$ cat src/rtl/fetch_unit.sv
// fetch_unit: PC register, next-PC selection and IF/ID pipeline register.
// Feeds a combinational-read instruction memory; decode consumes IF/ID.
module fetch_unit #(
  parameter int            N        = 32,
  parameter logic [N-1:0]  RESET_PC = '0
) (
  input  logic         clk,
  input  logic         rst,
  input  logic         stall,
  input  logic         flush,
  input  logic         branch_taken,
  input  logic [N-1:0] branch_target,
  input  logic         jump,
  input  logic [25:0]  jump_index,
  output logic [N-1:0] imem_addr,
  input  logic [N-1:0] imem_instr,
  output logic [N-1:0] if_id_instr,
  output logic [N-1:0] if_id_pc4,
  output logic         if_id_valid,
  output logic [31:0]  fetch_count,
  output logic         align_err
);

  typedef struct packed {
    logic [N-1:0] instr;
    logic [N-1:0] pc4;
    logic         valid;
  } if_id_t;

  localparam if_id_t BUBBLE = '{instr: '0, pc4: '0, valid: 1'b0};

  logic [N-1:0] pc;
  logic [N-1:0] pc4;
  logic [N-1:0] pc_next;
  logic [N-1:0] jump_target;
  logic [N-1:0] redirect_raw;
  logic [N-1:0] redirect_pc;
  logic         redirect;
  logic         misaligned;
  logic         load;
  logic         sel_branch;
  logic         sel_jump;
  logic         sel_hold;
  logic         sel_seq;
  if_id_t       if_id;

  assign imem_addr   = pc;
  assign pc4         = pc + N'(4);
  assign redirect    = branch_taken | jump;

  // Pseudo-direct target takes its region bits from the
  // instruction sitting in ID, not from the fetch PC.
  assign jump_target = {if_id.pc4[N-1:28], jump_index, 2'b00};

  assign redirect_raw = branch_taken ? branch_target : jump_target;
  assign redirect_pc  = {redirect_raw[N-1:2], 2'b00};
  assign misaligned   = redirect & (|redirect_raw[1:0]);

  // One-hot select so the priority is explicit and exclusive.
  assign sel_branch = branch_taken;
  assign sel_jump   = jump & ~branch_taken;
  assign sel_hold   = stall & ~redirect;
  assign sel_seq    = ~stall & ~redirect;

  // New instruction enters IF/ID only on a clean, unstalled cycle.
  assign load = ~redirect & ~flush & ~stall;

  // Next-PC mux.
  always_comb begin
    pc_next = pc4;
    unique case (1'b1)
      sel_branch: pc_next = redirect_pc;
      sel_jump:   pc_next = redirect_pc;
      sel_hold:   pc_next = pc;
      sel_seq:    pc_next = pc4;
      default:    pc_next = pc4;
    endcase
  end

  // Program counter.
  always_ff @(posedge clk) begin
    if (rst) pc <= RESET_PC;
    else     pc <= pc_next;
  end

  // IF/ID register: bubble on redirect/flush, hold on stall.
  always_ff @(posedge clk) begin
    if (rst) begin
      if_id <= BUBBLE;
    end else if (redirect | flush) begin
      if_id <= BUBBLE;
    end else if (!stall) begin
      if_id.instr <= imem_instr;
      if_id.pc4   <= pc4;
      if_id.valid <= 1'b1;
    end
  end

  // Count of valid instructions handed to decode.
  always_ff @(posedge clk) begin
    if (rst)       fetch_count <= '0;
    else if (load) fetch_count <= fetch_count + 32'd1;
  end

  // Sticky misaligned-redirect flag.
  always_ff @(posedge clk) begin
    if (rst)             align_err <= 1'b0;
    else if (misaligned) align_err <= 1'b1;
  end

  assign if_id_instr = if_id.instr;
  assign if_id_pc4   = if_id.pc4;
  assign if_id_valid = if_id.valid;

endmodule

$ cat config.mk
export PLATFORM = ihp-sg13g2
export DESIGN_NAME = fetch_unit
export DESIGN_NICKNAME = d
export VERILOG_FILES = /design/src/rtl/fetch_unit.sv
export SDC_FILE = /design/constraint.sdc
export NUM_CORES = 1
export LEC_CHECK = 0
export BUFFER_PORTS_ARGS = -buffer_cell sg13g2_buf_2
export CAP_MARGIN = 20
export CORE_ASPECT_RATIO = 1.75
export CORE_UTILIZATION = 30
export CTS_BUF_LIST = sg13g2_buf_8 sg13g2_buf_16
export CTS_CLUSTER_DIAMETER = 80
export DETAILED_ROUTE_END_ITERATION = 10
export GPL_ROUTABILITY_DRIVEN = 0
export HOLD_SLACK_MARGIN = 0.03
export PLACE_DENSITY = 0.53
export SLEW_MARGIN = 40
export SYNTH_ARGS = -nofsm -noshare
export SYNTH_HDL_FRONTEND = slang
export SYNTH_SLANG_ARGS = --single-unit
$ cat constraint.sdc
create_clock -name clk -period 1.85 [get_ports clk]
set_clock_uncertainty 0.15 [all_clocks]
set_input_delay 0.185 -clock clk [delete_from_list [all_inputs] [get_ports clk]]
set_output_delay 0.185 -clock clk [all_outputs]
set_load 0.01 [all_outputs]
After elaboration in Yosys (flattened, before gate mapping)
Index checks and enable logic that the tools add are counted.

word-level totals
  input port bits = 96
  output and inout bits = 130
  register bits after elaboration = 130
  bits in writable memories = 0
  bits in read-only memories = 0
  memories kept = 0
  latch bits = 0

operators by class
  shifts and indexed selects = 0
  divide/modulo/power cells = 0
  order comparisons = 0
  mux-type cells = 2
  $mul = 0
  bitwise gates (word level) = 11
  eq/ne operators = 0
  reduce and logical (&&, ||, !) cells = 3
  $add $sub $neg = 2

operators with widths
  operator                 count
  $pmux W32 S2             1
  $add A32 B1 Y32 const B  1
  $add A32 B3 Y32 const B  1
  $mux W32                 1
  $reduce_or A2 Y1         3
  $and A1 B1 Y1            5
  $not A1 Y1               4
  $or A1 B1 Y1             2

Logic depth before layout (Yosys ltp)
Gate-level depths: netlist (run 1).

  depth in word-level cells = 4
  gate-level depth with buffers = 9

Least setup slack after synthesis (run 1)
Ideal clock, no wire load.

  path kind = reg-to-reg
  start point = register pc[2], in the netlist imem_addr[2]
  end point = register pc[19], in the netlist imem_addr[19]
  path slack = 0.302 ns
  stages on the path, launching flop included = 10
  period minus slack after synthesis = 1.548 ns
  arrival = 1.259 ns
  buffers on the path = 4
  cells stage by stage = dfrbpq_1 > buf_16 > nand4_1 > buf_4 > or3_2 > buf_4 > or4_1 > buf_2 > a21o_1 > a221oi_1

on the way
  cells in the longest elaborated chain, start to end = 2

RTL lines
  item                    RTL line  RTL
  start, declared         32        logic [N-1:0] pc;
  start signal, assigned  83        else pc <= pc_next;
  $add A32 B3 Y32         48        assign pc4 = pc + N'(4);
  $pmux W32 S2            71        unique case (1'b1)

Every way passes these cells.
A chain may end at the register's enable or synchronous reset.

Worst setup path in the final report (run 1)
  start point = register pc[3], in the netlist imem_addr[3]
  end point = register pc[10], in the netlist imem_addr[10]

The elaborated chain is that of the path after synthesis.

==> run summary, run 1 <==
Internal power: 6.633 mW
Status: complete, but fails checks
Cts bufs inserted: 49
Critical Path RT: 1.96 ns
Final Hold Fails: 0
Post-layout minimum cycle time: 1.735 ns
GRT overflow: 0
Clock Pin Slew Worst Setup and Hold Paths: 0.02 ns
Slew HR: 85.44%
CP Max Fanout: 7
Register bit total from synthesis: 126
PD cells: 427.6 nW/µm²
DRT Pass-1 Iters: 4
Final Util: 45.14%
Vias in the first global route: 7245
Hpwl dp: 29620 µm
Syn Inst Count: 805
Port Buffer Count: 221
RSZ-0062 raised after global routing: false
Clock root buffer: buf_8
Max-fanout violation count: 1
Ys Warns: 1
Max_cap viols: 0
DRT antenna net count: 0
Width of the die: 190.6 µm
Total die area: 58540 µm²
DRC Markers: 0
Ports: 226
Tap cells: 0
Fin crit share: 93.79%
CTS max path bufs: 3
Sequential area share after synthesis: 48.59%
Cell Rows: 71
Startpoint types: flop
Violated checks: max-fanout violations
Synth Flop Type: dfrbpq_1
Synth cell types: 36
Switching Share: 17.41%
Core footprint: 41610 µm²
NetSw: 1.398 mW
CTS tree: done
Setup CP Type: flop to flop
# setup viols final: 0
Layout Nets: 1426
Leakage Power: 1543 nW
Global Route Usage Sum: 8.361%
Part of the power in registers: 47.3%
Post-Route WL: 36720 µm
Filler cells: 2556
Syn Std Cell Area: 12700 µm²
Worst-skew pair later-pin latency: 0.38 ns
Drt first-iter violations: 393
First-pass GRT wire length: 53630 µm
Synthesized area per cell: 15.78 µm²
Critical Path End Type: flop
Crit path arrival time: 1.85 ns
Combinational power share: 7.7%
Clock sinks: 126
Setup TNS: 0 ns
Max Clock Freq: 576.3 MHz
WL/cell: 27.61 µm
Diodes inserted: 0
Initial core utilization: 30.53%
Die height: 307.2 µm
Largest net degree at the start of global routing: 17
Area grow syn2layout: 47.88%
Clock power share: 45.0%
Share of layout cells above drive strength 1: 21.73%
Via count: 7211
Vias per cell: 5.422
Worst ir drop on vdd: 0.003883 V
Hold WC Path Type: input port to flop
Max-slew violation count: 0
Tightest Pin Transition: 0.3652 ns
CTS H-tree depth: 5
Initial antenna violation count: 0
-- placed cells by master, fill, tap and decap left out, types with 8 or more instances in the layout --
cell type      count
or3_1             11
nand2_1           41
tiehi            126
nand2b_1          16
dlygate4sd3_1     93
a21oi_1          103
nand4_1           19
nor3_1            28
xor2_1            20
nor4_1             8
nor2b_1           14
dfrbpq_1         126
o21ai_1           71
buf_8             34
a22oi_1           10
nand3_1           28
buf_2            227
buf_16            16
inv_1             27
xnor2_1           27
mux2_1             8
and2_1            39
buf_1             95
nor2_1            90
-- synth_stat cells (2+ instances only) --
cell type	instances	area (µm²)
a21o_1	7	88.91
a21oi_1	103	934.4
a221oi_1	7	101.6
a22oi_1	10	108.5
and2_1	39	353.8
and3_1	6	76.20
and4_1	5	72.58
buf_1	48	348.4
buf_2	13	117.9
buf_4	6	87.09
buf_8	3	70.76
dfrbpq_1	126	6173
inv_1	25	136.1
mux2_1	8	145.2
nand2_1	41	297.6
nand2b_1	16	145.2
nand3_1	28	254.0
nand3b_1	4	50.80
nand4_1	19	206.8
nor2_1	90	653.2
nor2b_1	14	127.0
nor3_1	28	254.0
nor3_2	2	32.66
nor4_1	8	87.09
nor4_2	6	130.6
o21ai_1	71	644.1
or2_1	7	63.50
or3_1	11	139.7
or4_1	2	29.03
xnor2_1	27	391.9
xor2_1	20	290.3
-- metal layers --
metal / track usage, % / up-vias / wire (µm)
Metal1: - / 3791 / -
Metal3: 12.22 / 129 / 15360
Metal5: 0 / - / 0
Metal2: 22.29 / 3291 / 20480
Metal4: 0 / 0 / 874
-- power groups by stage --
stage	logic [mW]	registers (mW)	clock network [mW]
after detailed placement	0.481	3.83	0
after global placement	0.482	3.83	0
after global routing	0.676	3.81	3.82
after CTS	0.609	3.80	3.67
after floorplan	0.253	3.84	0
final	0.615	3.80	3.62
-- per-stage QoR --
step | std cells | worst slack [ns] | total power, mW | hold WS (ns) | instance area [µm²]
after global routing | 1330 | 0.01320 | 8.303 | 0.04227 | 18780
after CTS | 1327 | 0.03806 | 8.079 | 0.03796 | 18730
final | 1330 | 0.1149 | 8.033 | 0.06862 | 18780
after floorplan | 933 | 0.3023 | 4.088 | 0.1306 | 13630
after detailed placement | 1186 | 0.2227 | 4.311 | 0.1398 | 15750
after global placement | 1186 | 0.2320 | 4.310 | 0.1313 | 15750
-- kinds of logic after synthesis --
group	Yosys count	synth area share (%)
AND/OR/NAND/NOR	328	23.65
AO/OA/AOI/OAI	198	14.78
flip-flops	126	48.59
buffers and inverters	96	6.342
XOR/XNOR	47	5.371
multiplexers	8	1.143
other	2	0.1143
-- critical path: stages (launching register included) --
cell and delay [ns]:
dfrbpq_1 0.18, buf_1 0.17, and4_2 0.28, nand3_1 0.17, a221oi_1 0.16, a21oi_1 0.06
nor3_1 0.08, dlygate4sd3_1 0.38
-- timing repair --
action	CTS	global route
endpoints found under the hold margin	67	3
endpoints found under the setup margin	0	1
resized for setup	0	1
setup buffers	0	0
hold buffers	90	3
-- area by class of cell --
cell class	count	area (µm²)	share of cell area, %
multi-input cells	581	5712	30.41
flip-flops and latches	126	6173	32.86
inverters	25	136.1	0.7244
clock inverters	2	10.89	0.05795
tie cells	130	943.5	5.023
repair buffers	417	4306	22.92
clock buffers	49	1504	8.007
-- registers in the layout, indices dropped and copies added, names as in the netlist --
signal       flops
if_id_valid      1
fetch_count     32
if_id_instr     32
align_err        1
imem_addr       30
if_id_pc4       30
-- path summary, 6_finish.rpt --
path / to / cells after the start / start / slack [ns]
setup / recovery: imem_addr[10] / 7 / imem_addr[3] / 0.11
hold / removal: imem_addr[13] / 5 / branch_target[13] / 0.07
setup reg to reg: imem_addr[10] / 7 / imem_addr[3] / 0.11
hold reg to reg: if_id_valid / 2 / if_id_valid / 0.15
Note: power is estimated with default switching activity, not from simulation.
==> inputs of run 2 (changes only) <==
ABC_AREA = 1   (was not set)
PLACE_DENSITY = 0.54   (was 0.53)
==> run summary, run 2 <==
Status: complete, but fails checks (unchanged)
Violated checks: max-fanout violations, negative setup slack (was max-fanout violations)
Reg2reg start: imem_addr[2] (was imem_addr[3])
DRC Markers: 0 (unchanged)
Die height: 289.4 µm (was 307.2 µm)
Final Util: 51.71% (was 45.14%)
Ports: 226 (unchanged)
Max-fanout violation count: 1 (unchanged)
Core footprint: 36160 µm² (was 41610 µm²)
Hpwl dp: 24560 µm (was 29620 µm)
Startpoint types: flop (unchanged)
Final instance area: 18700 µm² (was 18780 µm²)
Fin cells: 1358 (was 1330)
Sequential area share after synthesis: 55.62% (was 48.59%)
CTS tree: done (unchanged)
# setup viols final: 34 (was 0)
DRT antenna net count: 0 (unchanged)
Commonest cells post-synth: dfrbpq_1, nand2_1, inv_1, a21oi_1, o21ai_1 (was dfrbpq_1, a21oi_1, nor2_1, o21ai_1, buf_1)
RSZ-0062 raised after global routing: true (was false)
Hold depth: 4 (was 5)
CP Max Fanout: 5 (was 7)
Clock root buffer: buf_8 (unchanged)
Most common cell after layout, fill and taps aside: buf_2 (unchanged)
Area grow syn2layout: 68.48% (was 47.88%)
Global Route Usage Sum: 8.395% (was 8.361%)
Syn Inst Count: 699 (was 805)
Post-Route WL: 32440 µm (was 36720 µm)
Metal2 Wirelength: 17740 µm (was 20480 µm)
Max_cap viols: 0 (unchanged)
First-pass GRT wire length: 49470 µm (was 53630 µm)
Critical Path End Type: flop (unchanged)
Final worst slack: -0.5133 ns (was 0.1149 ns)
Layout Nets: 1452 (was 1426)
Register bit total from synthesis: 126 (unchanged)
Synthesized area per cell: 15.88 µm² (was 15.78 µm²)
Worst ir drop on vdd: 0.007669 V (was 0.003883 V)
Synth Flop Type: dfrbpq_1 (unchanged)
Synth top area share: 55.62% (was 48.59%)
Filler cells: 2108 (was 2556)
GRT overflow: 0 (unchanged)
Post-layout minimum cycle time: 2.363 ns (was 1.735 ns)
Area contributors post-synth: dfrbpq_1, nand2_1, a21oi_1 (was dfrbpq_1, a21oi_1, nor2_1)
Initial core utilization: 30.69% (was 30.53%)
PD cells: 427.6 nW/µm² (about the same)
Syn Std Cell Area: 11100 µm² (was 12700 µm²)
Cell taking the most area after synthesis: dfrbpq_1 (unchanged)
Hold path start: stall (was branch_target[13])
Leakage Power: 1222 nW (was 1543 nW)
Crit path arrival time: 2.45 ns (was 1.85 ns)
Port Buffer Count: 221 (unchanged)
Ys Warns: 1 (unchanged)
Diodes inserted: 0 (unchanged)
CP startpoint: imem_addr[2] (was imem_addr[3])
Hold WC Path Type: input port to flop (unchanged)
Drt first-iter violations: 448 (was 393)
Tightest Pin Transition: 0.2417 ns (was 0.3652 ns)
Max-slew violation count: 0 (unchanged)
Cts bufs inserted: 49 (unchanged)
DRT Pass-1 Iters: 5 (was 4)
Metal4 WL: 1344 µm (was 874 µm)
DP Area: 14870 µm² (was 15750 µm²)
Slew HR: 90.36% (was 85.44%)
CTS max path bufs: 3 (unchanged)
Critical Path RT: 1.94 ns (was 1.96 ns)
Final Hold Fails: 0 (unchanged)
Setup CP Type: flop to flop (unchanged)
Commonest cells after routing, fill and taps aside: buf_2, buf_1, tiehi (was buf_2, dfrbpq_1, tiehi)
Via count: 6889 (was 7211)
Width of the die: 180.4 µm (was 190.6 µm)
WL/cell: 23.89 µm (was 27.61 µm)
Clock sinks: 126 (unchanged)
DP Cell Count: 1152 (was 1186)
Largest net degree at the start of global routing: 17 (unchanged)
Share of layout cells above drive strength 1: 28.13% (was 21.73%)
Count leader, synth: dfrbpq_1 (unchanged)
Fin crit share: 127.7% (was 93.79%)
Vias per cell: 5.073 (was 5.422)
Vias in the first global route: 7079 (was 7245)
Cell Rows: 66 (was 71)
Max layer used: Metal4 (unchanged)
CTS H-tree depth: 5 (unchanged)
Worst Hold End: if_id_pc4[31] (was imem_addr[13])
Max Clock Freq: 423.1 MHz (was 576.3 MHz)
Clock Pin Slew Worst Setup and Hold Paths: 0.03 ns (was 0.02 ns)
Total die area: 52210 µm² (was 58540 µm²)
RR Endpoint: imem_addr[30] (was imem_addr[10])
Synth cell types: 25 (was 36)
R2R depth: 17 (was 7)
Worst-skew pair later-pin latency: 0.37 ns (was 0.38 ns)
Initial antenna violation count: 0 (unchanged)
Tap cells: 0 (unchanged)
R2R Setup Slk: -0.51 ns (was 0.11 ns)
DR WL Metal3: 13360 µm (was 15360 µm)
-- run 2: cell count changes after synthesis, sizes merged, moves of 12 or more --
cell / delta
and2: -32
xor2: -20
a221oi: +21
nor2: -33
a21oi: -26
nand2b: -15
nand3: -22
or3: -12
inv: +58
buf: -25
a22oi: +15
nor4: -13
nand2: +57
-- run 2: routing by layer --
layer | GRT usage [%] | vias up
Metal5 | 0 | -
Metal4 | 0.4003 | 0
Metal3 | 12.06 | 183
Metal2 | 22.34 | 3041
Metal1 | - | 3665
-- run 2: worst max-delay path by stage --
| stage | to | slack [ns] | cells past startpoint |
|---|---|---|---|
| after floorplan | imem_addr[30] | -0.71 | 14 |
| after global routing | imem_addr[30] | -0.80 | 17 |
| final | imem_addr[30] | -0.51 | 17 |
| after CTS | imem_addr[30] | -0.52 | 15 |
| after detailed placement | imem_addr[30] | -0.53 | 15 |
| after global placement | imem_addr[30] | -0.48 | 15 |
-- run 2: cell families (layout without fill, tap and decap cells) --
logic type	count (synthesis)	count (layout)	synth area share (%)
other	2	130	0.1308
flip-flops	126	126	55.62
buffers and inverters	129	660	7.112
XOR/XNOR	20	20	2.616
AND/OR/NAND/NOR	229	229	16.97
AO/OA/AOI/OAI	193	193	17.55
-- run 2: what timing repair did --
action / in CTS / in global routing
hold endpoints to repair: 74 / 0
setup endpoints to repair: 35 / 57
resized for setup: 39 / 53
hold buffers: 92 / 0
setup buffers: 83 / 24
pin swaps: 22 / 28
-- run 2: final cells by class --
cell class,instances,area [µm²],share of cell area [%]
flip-flops and latches,126,6182,33.06
repair buffers,524,5175,27.67
multi-input cells,442,4384,23.44
clock buffers,49,1504,8.044
tie cells,130,943.5,5.046
inverters,83,489.9,2.620
clock inverters,4,21.77,0.1164
-- run 2: critical path, stage by stage (launching register included) --
cell and delay, ns:
dfrbpq_2 0.18, nand3_1 0.10, buf_1 0.10, nor3_2 0.08, nand4_1 0.15, nor3_2 0.11
nand4_1 0.15, nor3_2 0.12, nand4_1 0.11, buf_4 0.11, nor3_2 0.10, nand4_1 0.12
buf_2 0.11, nor3_2 0.15, nand3_1 0.14, xnor2_1 0.12, nand2_1 0.07, a21oi_1 0.07
-- run 2: stage by stage --
| step | TNS (ns) | worst slack (ns) | hold slack [ns] | power, mW |
|---|---|---|---|---|
| after floorplan | -13.14 | -0.7068 | 0.1431 | 4.035 |
| after global placement | -11.21 | -0.4810 | 0.1304 | 4.260 |
| after detailed placement | -12.80 | -0.5309 | 0.1390 | 4.262 |
| after CTS | -12.25 | -0.5244 | 0.07222 | 8.041 |
| after global routing | -17.69 | -0.7958 | 0.1030 | 8.268 |
| final | -9.928 | -0.5133 | 0.08089 | 7.995 |
-- run 2: power breakdown --
| group | switching, mW | internal [mW] | total (mW) |
|---|---|---|---|
| sequential | 0.0334 | 3.77 | 3.80 |
| clock | 1.05 | 2.57 | 3.61 |
| combinational | 0.286 | 0.292 | 0.579 |
==> inputs of run 3 (changes only) <==
==> constraint.sdc (replaced) <==
create_clock -name clk -period 1.85 [get_ports clk]
set_clock_uncertainty 0.15 [all_clocks]
set_input_delay 0.37 -clock clk [delete_from_list [all_inputs] [get_ports clk]]
set_output_delay 0.37 -clock clk [all_outputs]
set_load 0.01 [all_outputs]
==> run summary, run 3 (same netlist as run 2, synthesis figures left out) <==
Fin crit share: 138.1% (was 127.7%)
Setup CP Type: flop to flop (unchanged)
Worst-skew pair later-pin latency: 0.37 ns (about the same)
Vias in the first global route: 6702 (was 7079)
Slowest CP cell: dfrbpq_2 (unchanged)
FF+latch area: 6182 µm² (unchanged)
Cts bufs inserted: 49 (unchanged)
CP Max Fanout: 3 (was 5)
Worst ir drop on vdd: 0.008871 V (was 0.007669 V)
Post-layout minimum cycle time: 2.555 ns (was 2.363 ns)
Cell Rows: 66 (unchanged)
Critical path cell sequence: nand3_1 > nor3_2 > nand4_1 > buf_2 > nor3_2 > nand4_1 > nor3_2 > nand4_1 > buf_4 > nor3_2 > nand4_1 > buf_1 > buf_2 > nor2_2 > nand2_2 > nand2b_1 > and2_2 > o21ai_1 > a21oi_1 (was nand3_1 > buf_1 > nor3_2 > nand4_1 > nor3_2 > nand4_1 > nor3_2 > nand4_1 > buf_4 > nor3_2 > nand4_1 > buf_2 > nor3_2 > nand3_1 > xnor2_1 > nand2_1 > a21oi_1)
Design Power: 7.903 mW (was 7.995 mW)
Hold WC Path Type: input port to flop (unchanged)
DP Area: 14930 µm² (was 14870 µm²)
Max Clock Freq: 391.4 MHz (was 423.1 MHz)
Final Util: 49.07% (was 51.71%)
Final worst slack: -0.7049 ns (was -0.5133 ns)
Total die area: 52210 µm² (unchanged)
Crit path arrival time: 2.65 ns (was 2.45 ns)
Drt first-iter violations: 419 (was 448)
Min Hold Slack: 0.09144 ns (was 0.08089 ns)
CTS tree: done (unchanged)
Area grow syn2layout: 59.88% (was 68.48%)
Critical Path RT: 1.94 ns (about the same)
Via count: 6527 (was 6889)
Core footprint: 36160 µm² (unchanged)
Die height: 289.4 µm (unchanged)
DRT Pass-1 Iters: 4 (was 5)
Metal2 Wirelength: 17410 µm (was 17740 µm)
Startpoint types: flop (unchanged)
Max_cap viols: 0 (unchanged)
Width of the die: 180.4 µm (unchanged)
# setup viols final: 43 (was 34)
Largest net degree at the start of global routing: 17 (unchanged)
Status: complete, but fails checks (unchanged)
Clock root buffer: buf_8 (unchanged)
Hpwl dp: 24800 µm (was 24560 µm)
DR WL Metal3: 13390 µm (was 13360 µm)
First-pass GRT wire length: 47300 µm (was 49470 µm)
Tap cells: 0 (unchanged)
Share of layout cells above drive strength 1: 29.83% (was 28.13%)
Worst path max stage delay: 0.18 ns (about the same)
WL/cell: 24.63 µm (was 23.89 µm)
Area of the multi-input gates: 4384 µm² (unchanged)
PD cells: 445.4 nW/µm² (was 427.6 nW/µm²)
Initial antenna violation count: 0 (unchanged)
Final Hold Fails: 0 (unchanged)
Max-slew violation count: 0 (unchanged)
DRT antenna net count: 0 (unchanged)
DRC Markers: 0 (unchanged)
Leakage Power: 1255 nW (was 1222 nW)
Global Route Usage Sum: 8.102% (was 8.395%)
CTS max path bufs: 3 (unchanged)
Max-fanout violation count: 1 (unchanged)
Vias per cell: 5.044 (was 5.073)
Setup TNS: -15.84 ns (was -9.928 ns)
Initial core utilization: 30.69% (unchanged)
Critical Path End Type: flop (unchanged)
Violated checks: max-fanout violations, negative setup slack (unchanged)
Post-Route WL: 31870 µm (was 32440 µm)
CTS H-tree depth: 5 (unchanged)
Port Buffer Count: 221 (unchanged)
GRT overflow: 0 (unchanged)
Final instance area: 17740 µm² (was 18700 µm²)
Diodes inserted: 0 (unchanged)
RSZ-0062 raised after global routing: true (unchanged)
Layout Nets: 1389 (was 1452)
Clock Pin Slew Worst Setup and Hold Paths: 0.02 ns (was 0.03 ns)
Commonest cells after routing, fill and taps aside: buf_2, buf_1, tiehi (unchanged)
Clock sinks: 126 (unchanged)
Filler cells: 2189 (was 2108)
Tightest Pin Transition: 0.2262 ns (was 0.2417 ns)
Metal4 WL: 1071 µm (was 1344 µm)
Slew HR: 90.98% (was 90.36%)
Most common cell after layout, fill and taps aside: buf_2 (unchanged)
Ports: 226 (unchanged)
-- run 3: changes by cell type in the layout (fill, tap and decap cells not counted), sizes merged --
cell         change
dlygate4sd3     -59
buf              -4
inv              -1
-- run 3: power by group --
| group | internal (mW) | switching, mW |
|---|---|---|
| logic | 0.222 | 0.275 |
| registers | 3.77 | 0.0314 |
| clock network | 2.56 | 1.04 |
-- run 3: final timing paths --
kind / startpoint / end / slack (ns) / cells after the start
worst max register to register: imem_addr[4] / imem_addr[28] / -0.70 / 19
worst max-delay path: imem_addr[4] / imem_addr[28] / -0.70 / 19
worst min register to register: if_id_valid / if_id_valid / 0.14 / 2
worst min-delay path: jump_index[17] / imem_addr[19] / 0.09 / 3
-- run 3: worst max-delay path: cells and delay by family (launching register included) --
kind / cells / cell delay, ns
flip-flops: 1 / 0.18
AND/OR/NAND/NOR: 13 / 1.53
AO/OA/AOI/OAI: 2 / 0.13
buffers and inverters: 4 / 0.42
-- run 3: routing by layer --
layer	part of all wire [%]	track usage, %
Metal2	55	21.28
Metal3	42	12.04
Metal4	3.4	0.1448
Metal5	0	0
-- run 3: layout make-up --
type / count / share of cell area, %
flip-flops and latches: 126 / 34.84
multi-input cells: 442 / 24.70
repair buffers: 461 / 23.82
clock buffers: 49 / 8.477
tie cells: 130 / 5.317
inverters: 83 / 2.751
clock inverters: 3 / 0.09202
-- run 3: through the flow --
stage	setup slack (ns)	instances
2_1_floorplan	-0.7068	827
3_3_place_gp	-0.6496	1152
3_5_place_dp	-0.7138	1152
4_1_cts	-0.6817	1297
5_1_grt	-0.9310	1294
6_report	-0.7049	1294
-- run 3: timing repair --
| item | 4_1_cts | 5_1_grt |
|---|---|---|
| resized for setup | 26 | 51 |
| hold buffers | 33 | 0 |
| setup buffers | 69 | 24 |
| hold endpoints to repair | 36 | 0 |
| pin swaps | 20 | 35 |
| endpoints found under the setup margin | 42 | 51 |
